[src/rtl/pipe_stage_reg.sv]
// Pipeline stage register: ready/valid handshake, two-entry skid buffer,
// synchronous flush that squashes only the control field, saturating stall counter.
module pipe_stage_reg #(
  parameter int CTRL_W = 8,
  parameter int DATA_W = 111,
  parameter int CNT_W  = 16
) (
  input  logic              clk,
  input  logic              rst_n,
  input  logic              flush,
  input  logic              in_valid,
  output logic              in_ready,
  input  logic [CTRL_W-1:0] in_ctrl,
  input  logic [DATA_W-1:0] in_data,
  output logic              out_valid,
  input  logic              out_ready,
  output logic [CTRL_W-1:0] out_ctrl,
  output logic [DATA_W-1:0] out_data,
  output logic [CNT_W-1:0]  stall_cnt,
  input  logic              cnt_clr
);

  typedef enum logic [1:0] {
    ST_EMPTY = 2'd0,
    ST_ONE   = 2'd1,
    ST_FULL  = 2'd2
  } state_t;

  localparam logic [CNT_W-1:0] CNT_MAX = {CNT_W{1'b1}};

  state_t            state_r, state_s;
  logic [CTRL_W-1:0] m_ctrl_r, m_ctrl_s, s_ctrl_r, s_ctrl_s;
  logic [DATA_W-1:0] m_data_r, m_data_s, s_data_r, s_data_s;
  logic [CNT_W-1:0]  stall_cnt_r, stall_cnt_s;
  logic              in_ready_s, out_valid_s, in_fire_s, out_fire_s;

  // Handshake flags come straight from the state register, so out_ready never reaches in_ready.
  assign in_ready_s  = (state_r != ST_FULL);
  assign out_valid_s = (state_r != ST_EMPTY);
  assign in_fire_s   = in_valid & in_ready_s;
  assign out_fire_s  = out_valid_s & out_ready;

  // Next-state and entry updates; flush overrides every handshake transition.
  always_comb begin
    state_s  = state_r;
    m_ctrl_s = m_ctrl_r;
    m_data_s = m_data_r;
    s_ctrl_s = s_ctrl_r;
    s_data_s = s_data_r;
    if (flush) begin
      state_s  = ST_EMPTY;
      m_ctrl_s = {CTRL_W{1'b0}};
      s_ctrl_s = {CTRL_W{1'b0}};
    end else begin
      case (state_r)
        ST_EMPTY: begin
          if (in_fire_s) begin
            state_s  = ST_ONE;
            m_ctrl_s = in_ctrl;
            m_data_s = in_data;
          end else begin
            state_s = ST_EMPTY;
          end
        end
        ST_ONE: begin
          if (in_fire_s && out_fire_s) begin
            state_s  = ST_ONE;
            m_ctrl_s = in_ctrl;
            m_data_s = in_data;
          end else if (in_fire_s) begin
            state_s  = ST_FULL;
            s_ctrl_s = in_ctrl;
            s_data_s = in_data;
          end else if (out_fire_s) begin
            state_s = ST_EMPTY;
          end else begin
            state_s = ST_ONE;
          end
        end
        ST_FULL: begin
          if (out_fire_s) begin
            state_s  = ST_ONE;
            m_ctrl_s = s_ctrl_r;
            m_data_s = s_data_r;
          end else begin
            state_s = ST_FULL;
          end
        end
        default: begin
          state_s = ST_EMPTY;
        end
      endcase
    end
  end

  // Back-pressure counter: clear wins, flush cycles are not counted, never wraps.
  always_comb begin
    stall_cnt_s = stall_cnt_r;
    if (cnt_clr) begin
      stall_cnt_s = {CNT_W{1'b0}};
    end else if (out_valid_s && !out_ready && !flush && (stall_cnt_r != CNT_MAX)) begin
      stall_cnt_s = stall_cnt_r + CNT_W'(1'b1);
    end else begin
      stall_cnt_s = stall_cnt_r;
    end
  end

  // State, storage and counter registers.
  always_ff @(posedge clk or negedge rst_n) begin
    if (!rst_n) begin
      state_r     <= ST_EMPTY;
      m_ctrl_r    <= {CTRL_W{1'b0}};
      m_data_r    <= {DATA_W{1'b0}};
      s_ctrl_r    <= {CTRL_W{1'b0}};
      s_data_r    <= {DATA_W{1'b0}};
      stall_cnt_r <= {CNT_W{1'b0}};
    end else begin
      state_r     <= state_s;
      m_ctrl_r    <= m_ctrl_s;
      m_data_r    <= m_data_s;
      s_ctrl_r    <= s_ctrl_s;
      s_data_r    <= s_data_s;
      stall_cnt_r <= stall_cnt_s;
    end
  end

  assign in_ready  = in_ready_s;
  assign out_valid = out_valid_s;
  assign out_ctrl  = out_valid_s ? m_ctrl_r : {CTRL_W{1'b0}};
  assign out_data  = m_data_r;
  assign stall_cnt = stall_cnt_r;

endmodule

[config.mk]
export PLATFORM = ihp-sg13g2
export DESIGN_NAME = pipe_stage_reg
export DESIGN_NICKNAME = d
export VERILOG_FILES = /design/src/rtl/pipe_stage_reg.sv
export SDC_FILE = /design/constraint.sdc
export NUM_CORES = 1
export LEC_CHECK = 0
export CORE_MARGIN = 20
export CORE_UTILIZATION = 66
export CTS_CLUSTER_DIAMETER = 80
export DETAILED_ROUTE_END_ITERATION = 16
export DONT_BUFFER_PORTS = 1
export MAX_ROUTING_LAYER = Metal4
export PLACE_DENSITY = 0.87
export SLEW_MARGIN = 20
export SYNTH_ARGS = -nofsm -noshare
export SYNTH_HDL_FRONTEND = slang
export SYNTH_SLANG_ARGS = --single-unit
[constraint.sdc]
create_clock -name clk -period 2.9 [get_ports clk]
set_input_delay 0.58 -clock clk [delete_from_list [all_inputs] [get_ports clk]]
set_output_delay 0.58 -clock clk [all_outputs]
set_load 0.03 [all_outputs]
==> results of run 1 <==
## cells in the final DEF (no fill, tap or decap)
cell / synthesis / routed
buf_16: 10 / 32
nor4_1: 4 / 4
a21o_1: 9 / 9
nand2_1: 5 / 5
nor2_1: 16 / 16
nor3_1: 16 / 16
buf_4: 5 / 3
and2_1: 17 / 17
nor2b_2: 1 / 1
or4_1: 1 / 1
nor4_2: 2 / 2
xor2_1: 1 / 1
buf_2: 20 / 3
a22oi_1: 2 / 2
and4_1: 4 / 4
nor2_2: 3 / 3
buf_1: 4 / 65
nor2b_1: 16 / 16
buf_8: 12 / 10
or3_1: 2 / 2
dfrbpq_1: 256 / 256
nor3_2: 1 / 1
a221oi_1: 2 / 2
o21ai_1: 6 / 6
or2_1: 1 / 1
mux2_1: 345 / 345
nand4_1: 4 / 4
inv_1: 10 / 10
nand3_1: 7 / 7
a21oi_1: 13 / 13
## routing by layer
metal / global-route usage [%] / part of all wire (%)
Metal2: 25.3 / 52
Metal3: 16.6 / 46
Metal4: 0.0459 / 2.2
Metal5: - / 0
## worst max-delay path, delay by kind of cell (launching register included)
family	cells	cell delay, ns
buffers and inverters	2	0.44
DFF	1	0.22
and+or+nand+nor	2	0.35
## power groups by stage
stage,logic (mW),clock network [mW],registers (mW)
3_5_place_dp,0.660,0,6.40
5_1_grt,0.713,2.92,6.44
3_3_place_gp,0.617,0,6.38
4_1_cts,0.658,2.81,6.38
2_1_floorplan,0.616,0,6.24
6_report,0.654,2.79,6.37
## layout make-up
class	instances	share of cell area [%]
flip-flops and latches	256	56.0
clock buffers	41	7.43
inverters	10	0.243
multi-input cells	478	33.8
repair buffers	72	2.53
## how the worst max path moves through the flow
stage | startpoint | to | cells after the start
global route | state_r[1] | out_ctrl[7] | 4
global placement | in_valid | out_data[38] | 7
finish | state_r[1] | out_ctrl[7] | 4
detailed placement | in_valid | out_data[35] | 7
floorplan | out_ready | out_data[0] | 8
CTS | state_r[1] | out_ctrl[7] | 4
## synth_stat cells
cell      number
nand3_1        7
or2_1          1
a22oi_1        2
nor4_2         2
a221oi_1       2
dfrbpq_1     256
nor2_2         3
nor3_2         1
or3_1          2
a21o_1         9
nand4_1        4
nor4_1         4
buf_16        10
mux2_1       345
nor3_1        16
buf_8         12
nor2b_2        1
nand2_1        5
nor2b_1       16
and4_1         4
o21ai_1        6
buf_1          4
a21oi_1       13
inv_1         10
buf_4          5
or4_1          1
xor2_1         1
buf_2         20
and2_1        17
nor2_1        16
## logic make-up after synthesis
| kind of cell | Yosys count |
|---|---|
| mux | 345 |
| buf+inv | 61 |
| flops | 256 |
| xor+xnor | 1 |
| compound gates | 32 |
| simple gates | 100 |
## state kept, by name (all words and copies together) (netlist names)
signal,flops
m_ctrl_r,8
out_data,111
s_ctrl_r,8
s_data_r,111
stall_cnt,16
state_r,2
==> metrics.txt, run 1 <==
# TYPE chip_impl_metric gauge
chip_impl_metric{name="netlist.area_leader.share",unit="%"} 59.2
chip_impl_metric{name="max_cap_violations",unit=""} 0
chip_impl_metric{name="slew_violations",unit=""} 0
chip_impl_metric{name="place_congestion",unit=""} 0.728
chip_impl_metric{name="syn_area",unit="mm2"} 0.0212
chip_impl_metric{name="finalCritPeriodShare",unit="%"} 64.5
chip_impl_metric{name="power_frac_seq",unit="%"} 64.9
chip_impl_metric{name="p_sw",unit="mW"} 1.77
chip_impl_metric{name="number_of_sinks_on_the_clock_net",unit=""} 256
chip_impl_metric{name="multi_input_area",unit="mm2"} 0.00757
chip_impl_metric{name="routed_length_on_metal4",unit="um"} 830
chip_impl_info{name="worst_hold_path.endpoint",value="m_ctrl_r[4]"} 1
chip_impl_metric{name="floorplan.core_area",unit="mm2"} 0.0310
chip_impl_metric{name="synth_compound_area_share",unit="%"} 1.59
chip_impl_metric{name="fin_setup_tns",unit="ns"} 0
chip_impl_metric{name="layout.filler_cells",unit=""} 1170
chip_impl_metric{name="average_vias_per_placed_instance",unit=""} 7.44
chip_impl_metric{name="initial_core_util",unit="%"} 68.2
chip_impl_metric{name="worst_pin_slew",unit="ns"} 0.388
chip_impl_metric{name="layout_setup_ws",unit="ns"} 1.03
chip_impl_metric{name="synthToLayoutAreaGrowth",unit="%"} 5.71
chip_impl_metric{name="timing.fmax",unit="GHz"} 0.534
chip_impl_metric{name="postCtsResizedCells",unit=""} 0
chip_impl_metric{name="report.final.setup_viol",unit=""} 0
chip_impl_metric{name="wl_metal3",unit="mm"} 17.3
chip_impl_metric{name="final_util",unit="%"} 72.1
chip_impl_metric{name="synth_cell_type_count",unit=""} 30
chip_impl_metric{name="antenna_found_initial",unit=""} 0
chip_impl_metric{name="n_antenna_cell",unit=""} 0
chip_impl_metric{name="leakagePower",unit="nW"} 726
chip_impl_metric{name="detail_route.drc_violations",unit=""} 0
chip_impl_metric{name="dr.first_iter.drc_count",unit=""} 314
chip_impl_info{name="yosys.area.top_type",value="dfrbpq_1"} 1
chip_impl_metric{name="worst_r2r_path_cells",unit=""} 7
chip_impl_metric{name="globalRoute.totalOverflow",unit=""} 0
chip_impl_metric{name="synthMuxAreaShare",unit="%"} 29.5
chip_impl_metric{name="synth-simple-area-share",unit="%"} 4.53
chip_impl_metric{name="nWellTaps",unit=""} 0
chip_impl_metric{name="placed_cells",unit=""} 816
chip_impl_info{name="worst-setup-path-type",value="flop to primary output"} 1
chip_impl_metric{name="detailroute.via_count",unit=""} 6374
chip_impl_metric{name="die_area",unit="mm2"} 0.0480
chip_impl_metric{name="power.share.combinational",unit="%"} 6.7
chip_impl_metric{name="final_antenna_net_count",unit=""} 0
chip_impl_info{name="tritoncts",value="done"} 1
chip_impl_info{name="worst_hold_path_type",value="flop to flop"} 1
chip_impl_info{name="largest_family_of_logic_cells_by_synthesized_area",value="multiplexers"} 1
chip_impl_metric{name="clock_power_share",unit="%"} 28.4
chip_impl_metric{name="post_syn_area_per_cell",unit="um2"} 26.6
chip_impl_metric{name="place_area",unit="mm2"} 0.0207
chip_impl_info{name="crit_path_top_delay_cell",value="inv_1"} 1
chip_impl_metric{name="wl_metal2",unit="mm"} 19.3
chip_impl_metric{name="hold-worst-slack",unit="ns"} 0.306
chip_impl_metric{name="layout.area.seq",unit="mm2"} 0.0125
chip_impl_info{name="status",value="finished clean"} 1
chip_impl_info{name="worstReg2RegStart",value="state_r[1]"} 1
chip_impl_metric{name="max_stage_delay",unit="ns"} 0.26
chip_impl_metric{name="max_fanout_violation_count",unit=""} 0
chip_impl_metric{name="worst_hold_path.num_cells",unit=""} 2
chip_impl_metric{name="period_minus_slack",unit="ns"} 1.87
chip_impl_metric{name="drt-wirelength-per-cell",unit="um"} 43.7
chip_impl_metric{name="wire_length_of_the_first_global_routing_pass",unit="mm"} 56.1
chip_impl_metric{name="synth_fp_nets",unit=""} 920
chip_impl_metric{name="largest_net_degree_at_the_start_of_global_routing",unit=""} 257
chip_impl_metric{name="layoutNonFillerInstCount",unit=""} 857
chip_impl_metric{name="skew",unit="ns"} 0.00573
chip_impl_metric{name="arrival_time_at_the_worst_endpoint",unit="ns"} 1.29
chip_impl_metric{name="p_sw_share",unit="%"} 18.1
chip_impl_metric{name="clk_transition_reported_paths",unit="ns"} 0.03
chip_impl_metric{name="max-clock-path-buffers",unit=""} 3
chip_impl_metric{name="nNetsFinal",unit=""} 984
chip_impl_metric{name="summed_area_of_non_filler_cells_in_the_final_layout",unit="mm2"} 0.0224
chip_impl_metric{name="post_route_cells_drive_above_1_share",unit="%"} 6.42
chip_impl_info{name="cp-start-kind",value="flop"} 1
chip_impl_metric{name="power_density",unit="mW/mm2"} 438
chip_impl_metric{name="parity_gate_share_of_the_synthesized_area_counting_xor_and_xnor_cells",unit="%"} 0.0685
chip_impl_metric{name="cts.repair_timing.setup_buffer_count",unit=""} 0
chip_impl_metric{name="drt_pre_antenna_iters",unit=""} 4
chip_impl_metric{name="intPower",unit="mW"} 8.04
chip_impl_info{name="worst_r2r_endpoint",value="out_data[35]"} 1
chip_impl_metric{name="share_of_the_yosys_chip_area_belonging_to_registers",unit="%"} 59.2
chip_impl_info{name="worst_hold_startpoint",value="m_ctrl_r[4]"} 1
chip_impl_metric{name="total_of_buffers_placed_on_input_and_output_ports",unit=""} 0
chip_impl_metric{name="vdd_drop_max",unit="V"} 0.00301
chip_impl_metric{name="place_ws",unit="ns"} 0.860
chip_impl_metric{name="final-hold-violation-count",unit=""} 0
chip_impl_metric{name="ctsHtreeMaxLevel",unit=""} 3
chip_impl_info{name="setup.worst_path.end_class",value="primary output"} 1
chip_impl_metric{name="data_required_critical_path",unit="ns"} 2.32
chip_impl_metric{name="clk-insertion-delay-late",unit="ns"} 0.28
chip_impl_metric{name="total_routed_wirelength",unit="mm"} 37.4
chip_impl_info{name="crit_path_cell_trace",value="nor2_1 > inv_1 > buf_1 > and2_1"} 1
chip_impl_metric{name="cts_made_buffers",unit=""} 41
chip_impl_metric{name="design_power_total",unit="mW"} 9.81
chip_impl_metric{name="die_width",unit="um"} 219
chip_impl_info{name="rsz_0062_raised_after_global_routing",value="false"} 1
chip_impl_metric{name="ctsHoldBuffers",unit=""} 0
chip_impl_info{name="ys_top_cells_by_area",value="dfrbpq_1, mux2_1, buf_16"} 1
chip_impl_metric{name="synth.ff_latch_count",unit=""} 256
chip_impl_metric{name="synthesis.yosys.warnings",unit=""} 1
chip_impl_metric{name="die_height",unit="um"} 219
chip_impl_metric{name="r2r_setup_slack",unit="ns"} 1.21
chip_impl_metric{name="critical_path_peak_fanout",unit=""} 8
chip_impl_metric{name="floorplan_row_count",unit=""} 46
chip_impl_metric{name="design.portCount",unit=""} 262
chip_impl_metric{name="dp.final_hpwl",unit="mm"} 28.2
chip_impl_metric{name="synthesis.instances",unit=""} 795
chip_impl_metric{name="grt_usage",unit="%"} 14.2
chip_impl_metric{name="slew-limit-headroom",unit="%"} 84.5
chip_impl_metric{name="grt_pass1_vias",unit=""} 6931
chip_impl_info{name="clock-root-buffer",value="buf_8"} 1
No activity file was read; power rests on OpenSTA's default activity.
==> inputs of run 2 (changes only) <==
Settings changed: CORE_UTILIZATION 66 to 62, PLACE_DENSITY 0.87 to 0.82.
Clock period 2.9 ns to 1.9 ns, I/O delays scaled along.
==> run 2 against run 1 <==
  * Wire length up 0.15%
  * Cell area up 0.40%
  * Die area up 5.3%
  * Via count up 0.31%
  * Sequential power up 53%
  * Register-to-register slack worse by 0.85 ns
  * Sequential share of layout area down 0.23 points
  * Clock power up 53%
  * Cell count unchanged
==> metrics.txt, run 2 (synthesized netlist as in run 1, its figures left out) <==
# TYPE chip_impl_metric gauge
chip_impl_info{name="status",value="finished clean"} 1
chip_impl_metric{name="grt_usage",unit="%"} 13.3
chip_impl_metric{name="fin_setup_tns",unit="ns"} 0
chip_impl_metric{name="skew",unit="ns"} 0.00420
chip_impl_metric{name="vdd_drop_max",unit="V"} 0.00558
chip_impl_metric{name="power_density",unit="mW/mm2"} 667
chip_impl_metric{name="arrival_time_at_the_worst_endpoint",unit="ns"} 1.29
chip_impl_metric{name="largest_net_degree_at_the_start_of_global_routing",unit=""} 257
chip_impl_metric{name="hold-worst-slack",unit="ns"} 0.148
chip_impl_info{name="cp-start-kind",value="flop"} 1
chip_impl_metric{name="layoutNonFillerInstCount",unit=""} 857
chip_impl_metric{name="place_ws",unit="ns"} 0.250
chip_impl_metric{name="timing.fmax",unit="GHz"} 0.600
chip_impl_metric{name="final_util",unit="%"} 67.2
chip_impl_metric{name="max-clock-path-buffers",unit=""} 3
chip_impl_info{name="clock-root-buffer",value="buf_8"} 1
chip_impl_metric{name="postCtsResizedCells",unit=""} 0
chip_impl_metric{name="nWellTaps",unit=""} 0
chip_impl_info{name="tritoncts",value="done"} 1
chip_impl_metric{name="place_congestion",unit=""} 0.728
chip_impl_metric{name="summed_area_of_non_filler_cells_in_the_final_layout",unit="mm2"} 0.0225
chip_impl_metric{name="dp.final_hpwl",unit="mm"} 28.1
chip_impl_metric{name="die_height",unit="um"} 225
chip_impl_metric{name="die_width",unit="um"} 225
chip_impl_metric{name="place_area",unit="mm2"} 0.0208
chip_impl_metric{name="detailroute.via_count",unit=""} 6394
chip_impl_info{name="leading_cell_types_in_the_layout_fill_and_taps_excluded",value="mux2_1, dfrbpq_1, buf_1"} 1
chip_impl_info{name="crit_path_cell_trace",value="nor2b_2 > inv_1 > buf_4 > buf_2"} 1
chip_impl_metric{name="drt_pre_antenna_iters",unit=""} 4
chip_impl_metric{name="floorplan_row_count",unit=""} 48
chip_impl_metric{name="average_vias_per_placed_instance",unit=""} 7.46
chip_impl_metric{name="dr.first_iter.drc_count",unit=""} 351
chip_impl_metric{name="slew-limit-headroom",unit="%"} 84.2
chip_impl_metric{name="globalRoute.totalOverflow",unit=""} 0
chip_impl_metric{name="wire_length_of_the_first_global_routing_pass",unit="mm"} 55.6
chip_impl_info{name="rsz_0062_raised_after_global_routing",value="false"} 1
chip_impl_metric{name="period_minus_slack",unit="ns"} 1.67
chip_impl_metric{name="worst_pin_slew",unit="ns"} 0.395
chip_impl_metric{name="clk_transition_reported_paths",unit="ns"} 0.02
chip_impl_metric{name="max_stage_delay",unit="ns"} 0.25
chip_impl_metric{name="design.portCount",unit=""} 262
chip_impl_metric{name="leakagePower",unit="nW"} 878
chip_impl_metric{name="antenna_found_initial",unit=""} 0
chip_impl_metric{name="data_required_critical_path",unit="ns"} 1.52
chip_impl_metric{name="max_cap_violations",unit=""} 0
chip_impl_metric{name="layout_setup_ws",unit="ns"} 0.233
chip_impl_metric{name="grt_pass1_vias",unit=""} 6774
chip_impl_info{name="crit_path_top_delay_cell",value="inv_1"} 1
chip_impl_metric{name="placed_cells",unit=""} 816
chip_impl_metric{name="detail_route.drc_violations",unit=""} 0
chip_impl_metric{name="ctsHoldBuffers",unit=""} 0
chip_impl_metric{name="cts.repair_timing.setup_buffer_count",unit=""} 0
chip_impl_metric{name="final_antenna_net_count",unit=""} 0
chip_impl_metric{name="finalCritPeriodShare",unit="%"} 87.7
chip_impl_metric{name="cts_made_buffers",unit=""} 41
chip_impl_metric{name="post_route_cells_drive_above_1_share",unit="%"} 8.17
chip_impl_info{name="setup.worst_path.end_class",value="primary output"} 1
chip_impl_metric{name="die_area",unit="mm2"} 0.0506
chip_impl_metric{name="design_power_total",unit="mW"} 15.0
chip_impl_info{name="worst-setup-path-type",value="flop to primary output"} 1
chip_impl_metric{name="report.final.setup_viol",unit=""} 0
chip_impl_metric{name="number_of_sinks_on_the_clock_net",unit=""} 256
chip_impl_metric{name="total_of_buffers_placed_on_input_and_output_ports",unit=""} 0
chip_impl_metric{name="floorplan.core_area",unit="mm2"} 0.0334
chip_impl_metric{name="drt-wirelength-per-cell",unit="um"} 43.7
chip_impl_metric{name="initial_core_util",unit="%"} 63.4
chip_impl_info{name="worst_hold_path_type",value="input port to flop"} 1
chip_impl_metric{name="max_fanout_violation_count",unit=""} 0
chip_impl_metric{name="nNetsFinal",unit=""} 984
chip_impl_metric{name="total_routed_wirelength",unit="mm"} 37.5
chip_impl_metric{name="slew_violations",unit=""} 0
chip_impl_info{name="layout.cells.most_common",value="mux2_1"} 1
chip_impl_metric{name="layout.filler_cells",unit=""} 1346
chip_impl_metric{name="synthToLayoutAreaGrowth",unit="%"} 6.14
chip_impl_metric{name="ctsHtreeMaxLevel",unit=""} 3
chip_impl_metric{name="final-hold-violation-count",unit=""} 0
chip_impl_metric{name="clk-insertion-delay-late",unit="ns"} 0.29
chip_impl_metric{name="critical_path_peak_fanout",unit=""} 8
chip_impl_metric{name="n_antenna_cell",unit=""} 0
==> run 2: cell count changes in the layout (fill, tap and decap cells not counted) <==
| cell | previous run | this run |
|---|---|---|
| buf_1 | 65 | 50 |
| buf_2 | 3 | 13 |
| buf_4 | 3 | 4 |
| buf_8 | 10 | 14 |
==> run 2: worst paths after layout <==
check,startpoint,to,slack (ns),depth (start not counted)
worst max-delay path,state_r[1],in_ready,0.23,4
worst min-delay path,cnt_clr,stall_cnt[14],0.15,1
worst max register to register,stall_cnt[7],stall_cnt[1],0.36,4
worst min register to register,m_ctrl_r[4],m_ctrl_r[4],0.31,2
max in group asynchronous,rst_n,s_data_r[90],1.48,0
min in group asynchronous,rst_n,out_data[46],0.21,0
==> run 2: per-layer routing <==
layer / global-route usage, % / vias up / wire length [um] / share of wire, %
Metal5: - / - / 0 / 0
Metal4: 0.285 / 0 / 787 / 2.1
Metal3: 15.2 / 117 / 17100 / 46
Metal2: 23.7 / 3103 / 19600 / 52
Metal1: - / 3174 / - / -
==> run 2: report_power, final <==
part | switching [mW] | internal, mW
Clock | 1.47 | 2.79
Sequential | 0.951 | 8.77
Combinational | 0.292 | 0.713
Total | 2.72 | 12.3
==> run 2: area by class of cell <==
type | count | area, um2 | area share (%)
flip-flops and latches | 256 | 12500 | 55.8
multi-input cells | 478 | 7570 | 33.7
clock buffers | 41 | 1660 | 7.40
repair buffers | 72 | 657 | 2.92
inverters | 10 | 54.4 | 0.242
==> run 2: worst max-delay path: cells and delay by family, from the launching register on <==
family | cells | cell delay, ns
and+or+nand+nor | 1 | 0.12
DFF | 1 | 0.21
buffers and inverters | 3 | 0.67
==> inputs of run 3 (changes only) <==
Settings changed: CORE_UTILIZATION 62 to 59, MAX_ROUTING_LAYER Metal4 to not set, PLACE_DENSITY 0.82 to 0.79.
==> run 3 against run 2 <==
  * Power is 0.13% lower
  * Wire length decreased by 3.1%
  * Count of clock-buffer cells in the layout unchanged
  * Critical path type unchanged
==> metrics.txt, run 3 (synthesized netlist as in run 1, its figures left out) <==
# TYPE chip_impl_metric gauge
chip_impl_metric{name="skew",unit="ns"} 0.00768
chip_impl_info{name="crit_path_cell_trace",value="nor2_1 > inv_1 > buf_1 > and2_1"} 1
chip_impl_metric{name="final-hold-violation-count",unit=""} 0
chip_impl_metric{name="report.final.setup_viol",unit=""} 0
chip_impl_metric{name="max_fanout_violation_count",unit=""} 0
chip_impl_metric{name="place_congestion",unit=""} 0.574
chip_impl_metric{name="power_density",unit="mW/mm2"} 664
chip_impl_metric{name="clk_transition_reported_paths",unit="ns"} 0.03
chip_impl_info{name="rsz_0062_raised_after_global_routing",value="false"} 1
chip_impl_metric{name="synthToLayoutAreaGrowth",unit="%"} 6.38
chip_impl_metric{name="max_cap_violations",unit=""} 0
chip_impl_info{name="status",value="finished clean"} 1
chip_impl_info{name="setup.worst_path.end_class",value="primary output"} 1
chip_impl_metric{name="detailroute.via_count",unit=""} 6298
chip_impl_metric{name="fin_setup_tns",unit="ns"} 0
chip_impl_metric{name="initial_core_util",unit="%"} 60.5
chip_impl_metric{name="die_height",unit="um"} 230
chip_impl_metric{name="final_util",unit="%"} 64.3
chip_impl_metric{name="wire_length_of_the_first_global_routing_pass",unit="mm"} 53.3
chip_impl_metric{name="number_of_sinks_on_the_clock_net",unit=""} 256
chip_impl_metric{name="critical_path_peak_fanout",unit=""} 8
chip_impl_metric{name="r2r_setup_slack",unit="ns"} 0.33
chip_impl_info{name="tritoncts",value="done"} 1
chip_impl_metric{name="worst_hold_path.num_cells",unit=""} 1
chip_impl_metric{name="ctsHoldBuffers",unit=""} 0
chip_impl_metric{name="drt-wirelength-per-cell",unit="um"} 42.3
chip_impl_metric{name="place_area",unit="mm2"} 0.0209
chip_impl_metric{name="wl_metal2",unit="mm"} 18.5
chip_impl_metric{name="drt_pre_antenna_iters",unit=""} 4
chip_impl_metric{name="total_routed_wirelength",unit="mm"} 36.3
chip_impl_metric{name="grt_usage",unit="%"} 8.92
chip_impl_metric{name="routed_length_on_metal4",unit="um"} 378
chip_impl_metric{name="nWellTaps",unit=""} 0
chip_impl_info{name="worst-setup-path-type",value="flop to primary output"} 1
chip_impl_metric{name="worst-path-buf-inv",unit=""} 2
chip_impl_metric{name="post_route_cells_drive_above_1_share",unit="%"} 8.50
chip_impl_metric{name="floorplan_row_count",unit=""} 49
chip_impl_info{name="worst_hold_startpoint",value="cnt_clr"} 1
chip_impl_metric{name="floorplan.core_area",unit="mm2"} 0.0350
chip_impl_metric{name="postCtsResizedCells",unit=""} 0
chip_impl_metric{name="antenna_found_initial",unit=""} 0
chip_impl_info{name="critical_path.top_delay_family",value="buffers and inverters"} 1
chip_impl_metric{name="layoutNonFillerInstCount",unit=""} 859
chip_impl_metric{name="cts.repair_timing.setup_buffer_count",unit=""} 0
chip_impl_metric{name="detail_route.drc_violations",unit=""} 0
chip_impl_metric{name="multi_input_area",unit="mm2"} 0.00757
chip_impl_info{name="worst_r2r_endpoint",value="out_data[106]"} 1
chip_impl_metric{name="design.portCount",unit=""} 262
chip_impl_metric{name="summed_area_of_non_filler_cells_in_the_final_layout",unit="mm2"} 0.0225
chip_impl_metric{name="slew_violations",unit=""} 0
chip_impl_metric{name="placed_cells",unit=""} 818
chip_impl_info{name="leading_cell_types_in_the_layout_fill_and_taps_excluded",value="mux2_1, dfrbpq_1, buf_1"} 1
chip_impl_metric{name="worst_r2r_path_cells",unit=""} 8
chip_impl_metric{name="die_width",unit="um"} 230
chip_impl_metric{name="slew-limit-headroom",unit="%"} 85.0
chip_impl_info{name="worstReg2RegStart",value="state_r[1]"} 1
chip_impl_metric{name="period_minus_slack",unit="ns"} 1.68
chip_impl_metric{name="layout.filler_cells",unit=""} 1466
chip_impl_metric{name="arrival_time_at_the_worst_endpoint",unit="ns"} 1.30
chip_impl_info{name="worst_hold_path.endpoint",value="stall_cnt[4]"} 1
chip_impl_metric{name="total_of_buffers_placed_on_input_and_output_ports",unit=""} 0
chip_impl_info{name="crit_path_top_delay_cell",value="inv_1"} 1
chip_impl_metric{name="nNetsFinal",unit=""} 986
chip_impl_metric{name="cts_made_buffers",unit=""} 41
chip_impl_metric{name="max_stage_delay",unit="ns"} 0.25
chip_impl_metric{name="finalCritPeriodShare",unit="%"} 88.2
chip_impl_metric{name="final_antenna_net_count",unit=""} 0
chip_impl_metric{name="wl_metal3",unit="mm"} 17.5
chip_impl_metric{name="die_area",unit="mm2"} 0.0527
chip_impl_info{name="topRoutingLayerUsed",value="Metal4"} 1
chip_impl_metric{name="ctsHtreeMaxLevel",unit=""} 3
chip_impl_metric{name="largest_net_degree_at_the_start_of_global_routing",unit=""} 257
chip_impl_metric{name="vdd_drop_max",unit="V"} 0.00664
chip_impl_metric{name="max-clock-path-buffers",unit=""} 3
chip_impl_info{name="clock-root-buffer",value="buf_8"} 1
chip_impl_info{name="worst_hold_path_type",value="input port to flop"} 1
chip_impl_metric{name="data_required_critical_path",unit="ns"} 1.52
chip_impl_metric{name="timing.fmax",unit="GHz"} 0.597
chip_impl_metric{name="average_vias_per_placed_instance",unit=""} 7.33
chip_impl_metric{name="clk-insertion-delay-late",unit="ns"} 0.28
chip_impl_metric{name="globalRoute.totalOverflow",unit=""} 0
chip_impl_metric{name="leakagePower",unit="nW"} 976
chip_impl_metric{name="hold-worst-slack",unit="ns"} 0.148
chip_impl_metric{name="dr.first_iter.drc_count",unit=""} 221
chip_impl_metric{name="layout.area.seq",unit="mm2"} 0.0125
chip_impl_info{name="layout.cells.most_common",value="mux2_1"} 1
chip_impl_info{name="cp-start-kind",value="flop"} 1
chip_impl_metric{name="grt_pass1_vias",unit=""} 6781
chip_impl_metric{name="worst_pin_slew",unit="ns"} 0.376
chip_impl_metric{name="dp.final_hpwl",unit="mm"} 27.7
chip_impl_metric{name="n_antenna_cell",unit=""} 0
## run 3: changes by cell type in the layout (fill, tap and decap cells not counted)
cell	previous run	this run
buf_4	4	7
buf_1	50	49
buf_8	14	15
buf_2	13	12
## run 3: metrics by stage
stage	setup WS [ns]	total power, mW
finish	0.224	15.0
global route	0.131	15.4
CTS	0.213	15.0
detailed placement	0.225	10.8
global placement	0.262	10.7
floorplan	0.604	10.5
## run 3: metal layers
| metal | vias to the layer above | GRT usage (%) |
|---|---|---|
| Metal4 | 0 | 0 |
| Metal2 | 3020 | 21.2 |
| Metal5 | - | 0 |
| Metal1 | 3192 | - |
| Metal3 | 86 | 15.1 |
## run 3: area by class of cell
class	count	area share, %
Multi-Input combinational cell	478	33.6
Inverter	10	0.242
Sequential cell	256	55.6
Clock buffer	41	7.38
Timing Repair Buffer	74	3.14
## run 3: power breakdown
group	internal, mW	total [mW]	switching [mW]
Clock	2.79	4.26	1.47
Combinational	0.715	0.997	0.282
Sequential	8.78	9.72	0.944
Total	12.3	15.0	2.69
## run 3: how the worst max path moves through the flow
stage	startpoint	endpoint	slack, ns	depth (start not counted)
3_3_place_gp	in_valid	s_data_r[34]	0.26	6
3_5_place_dp	in_valid	s_data_r[36]	0.22	6
5_1_grt	state_r[1]	out_ctrl[1]	0.13	4
6_report	state_r[1]	out_ctrl[1]	0.22	4
4_1_cts	state_r[1]	out_ctrl[1]	0.21	4
2_1_floorplan	out_ready	out_data[0]	0.60	8
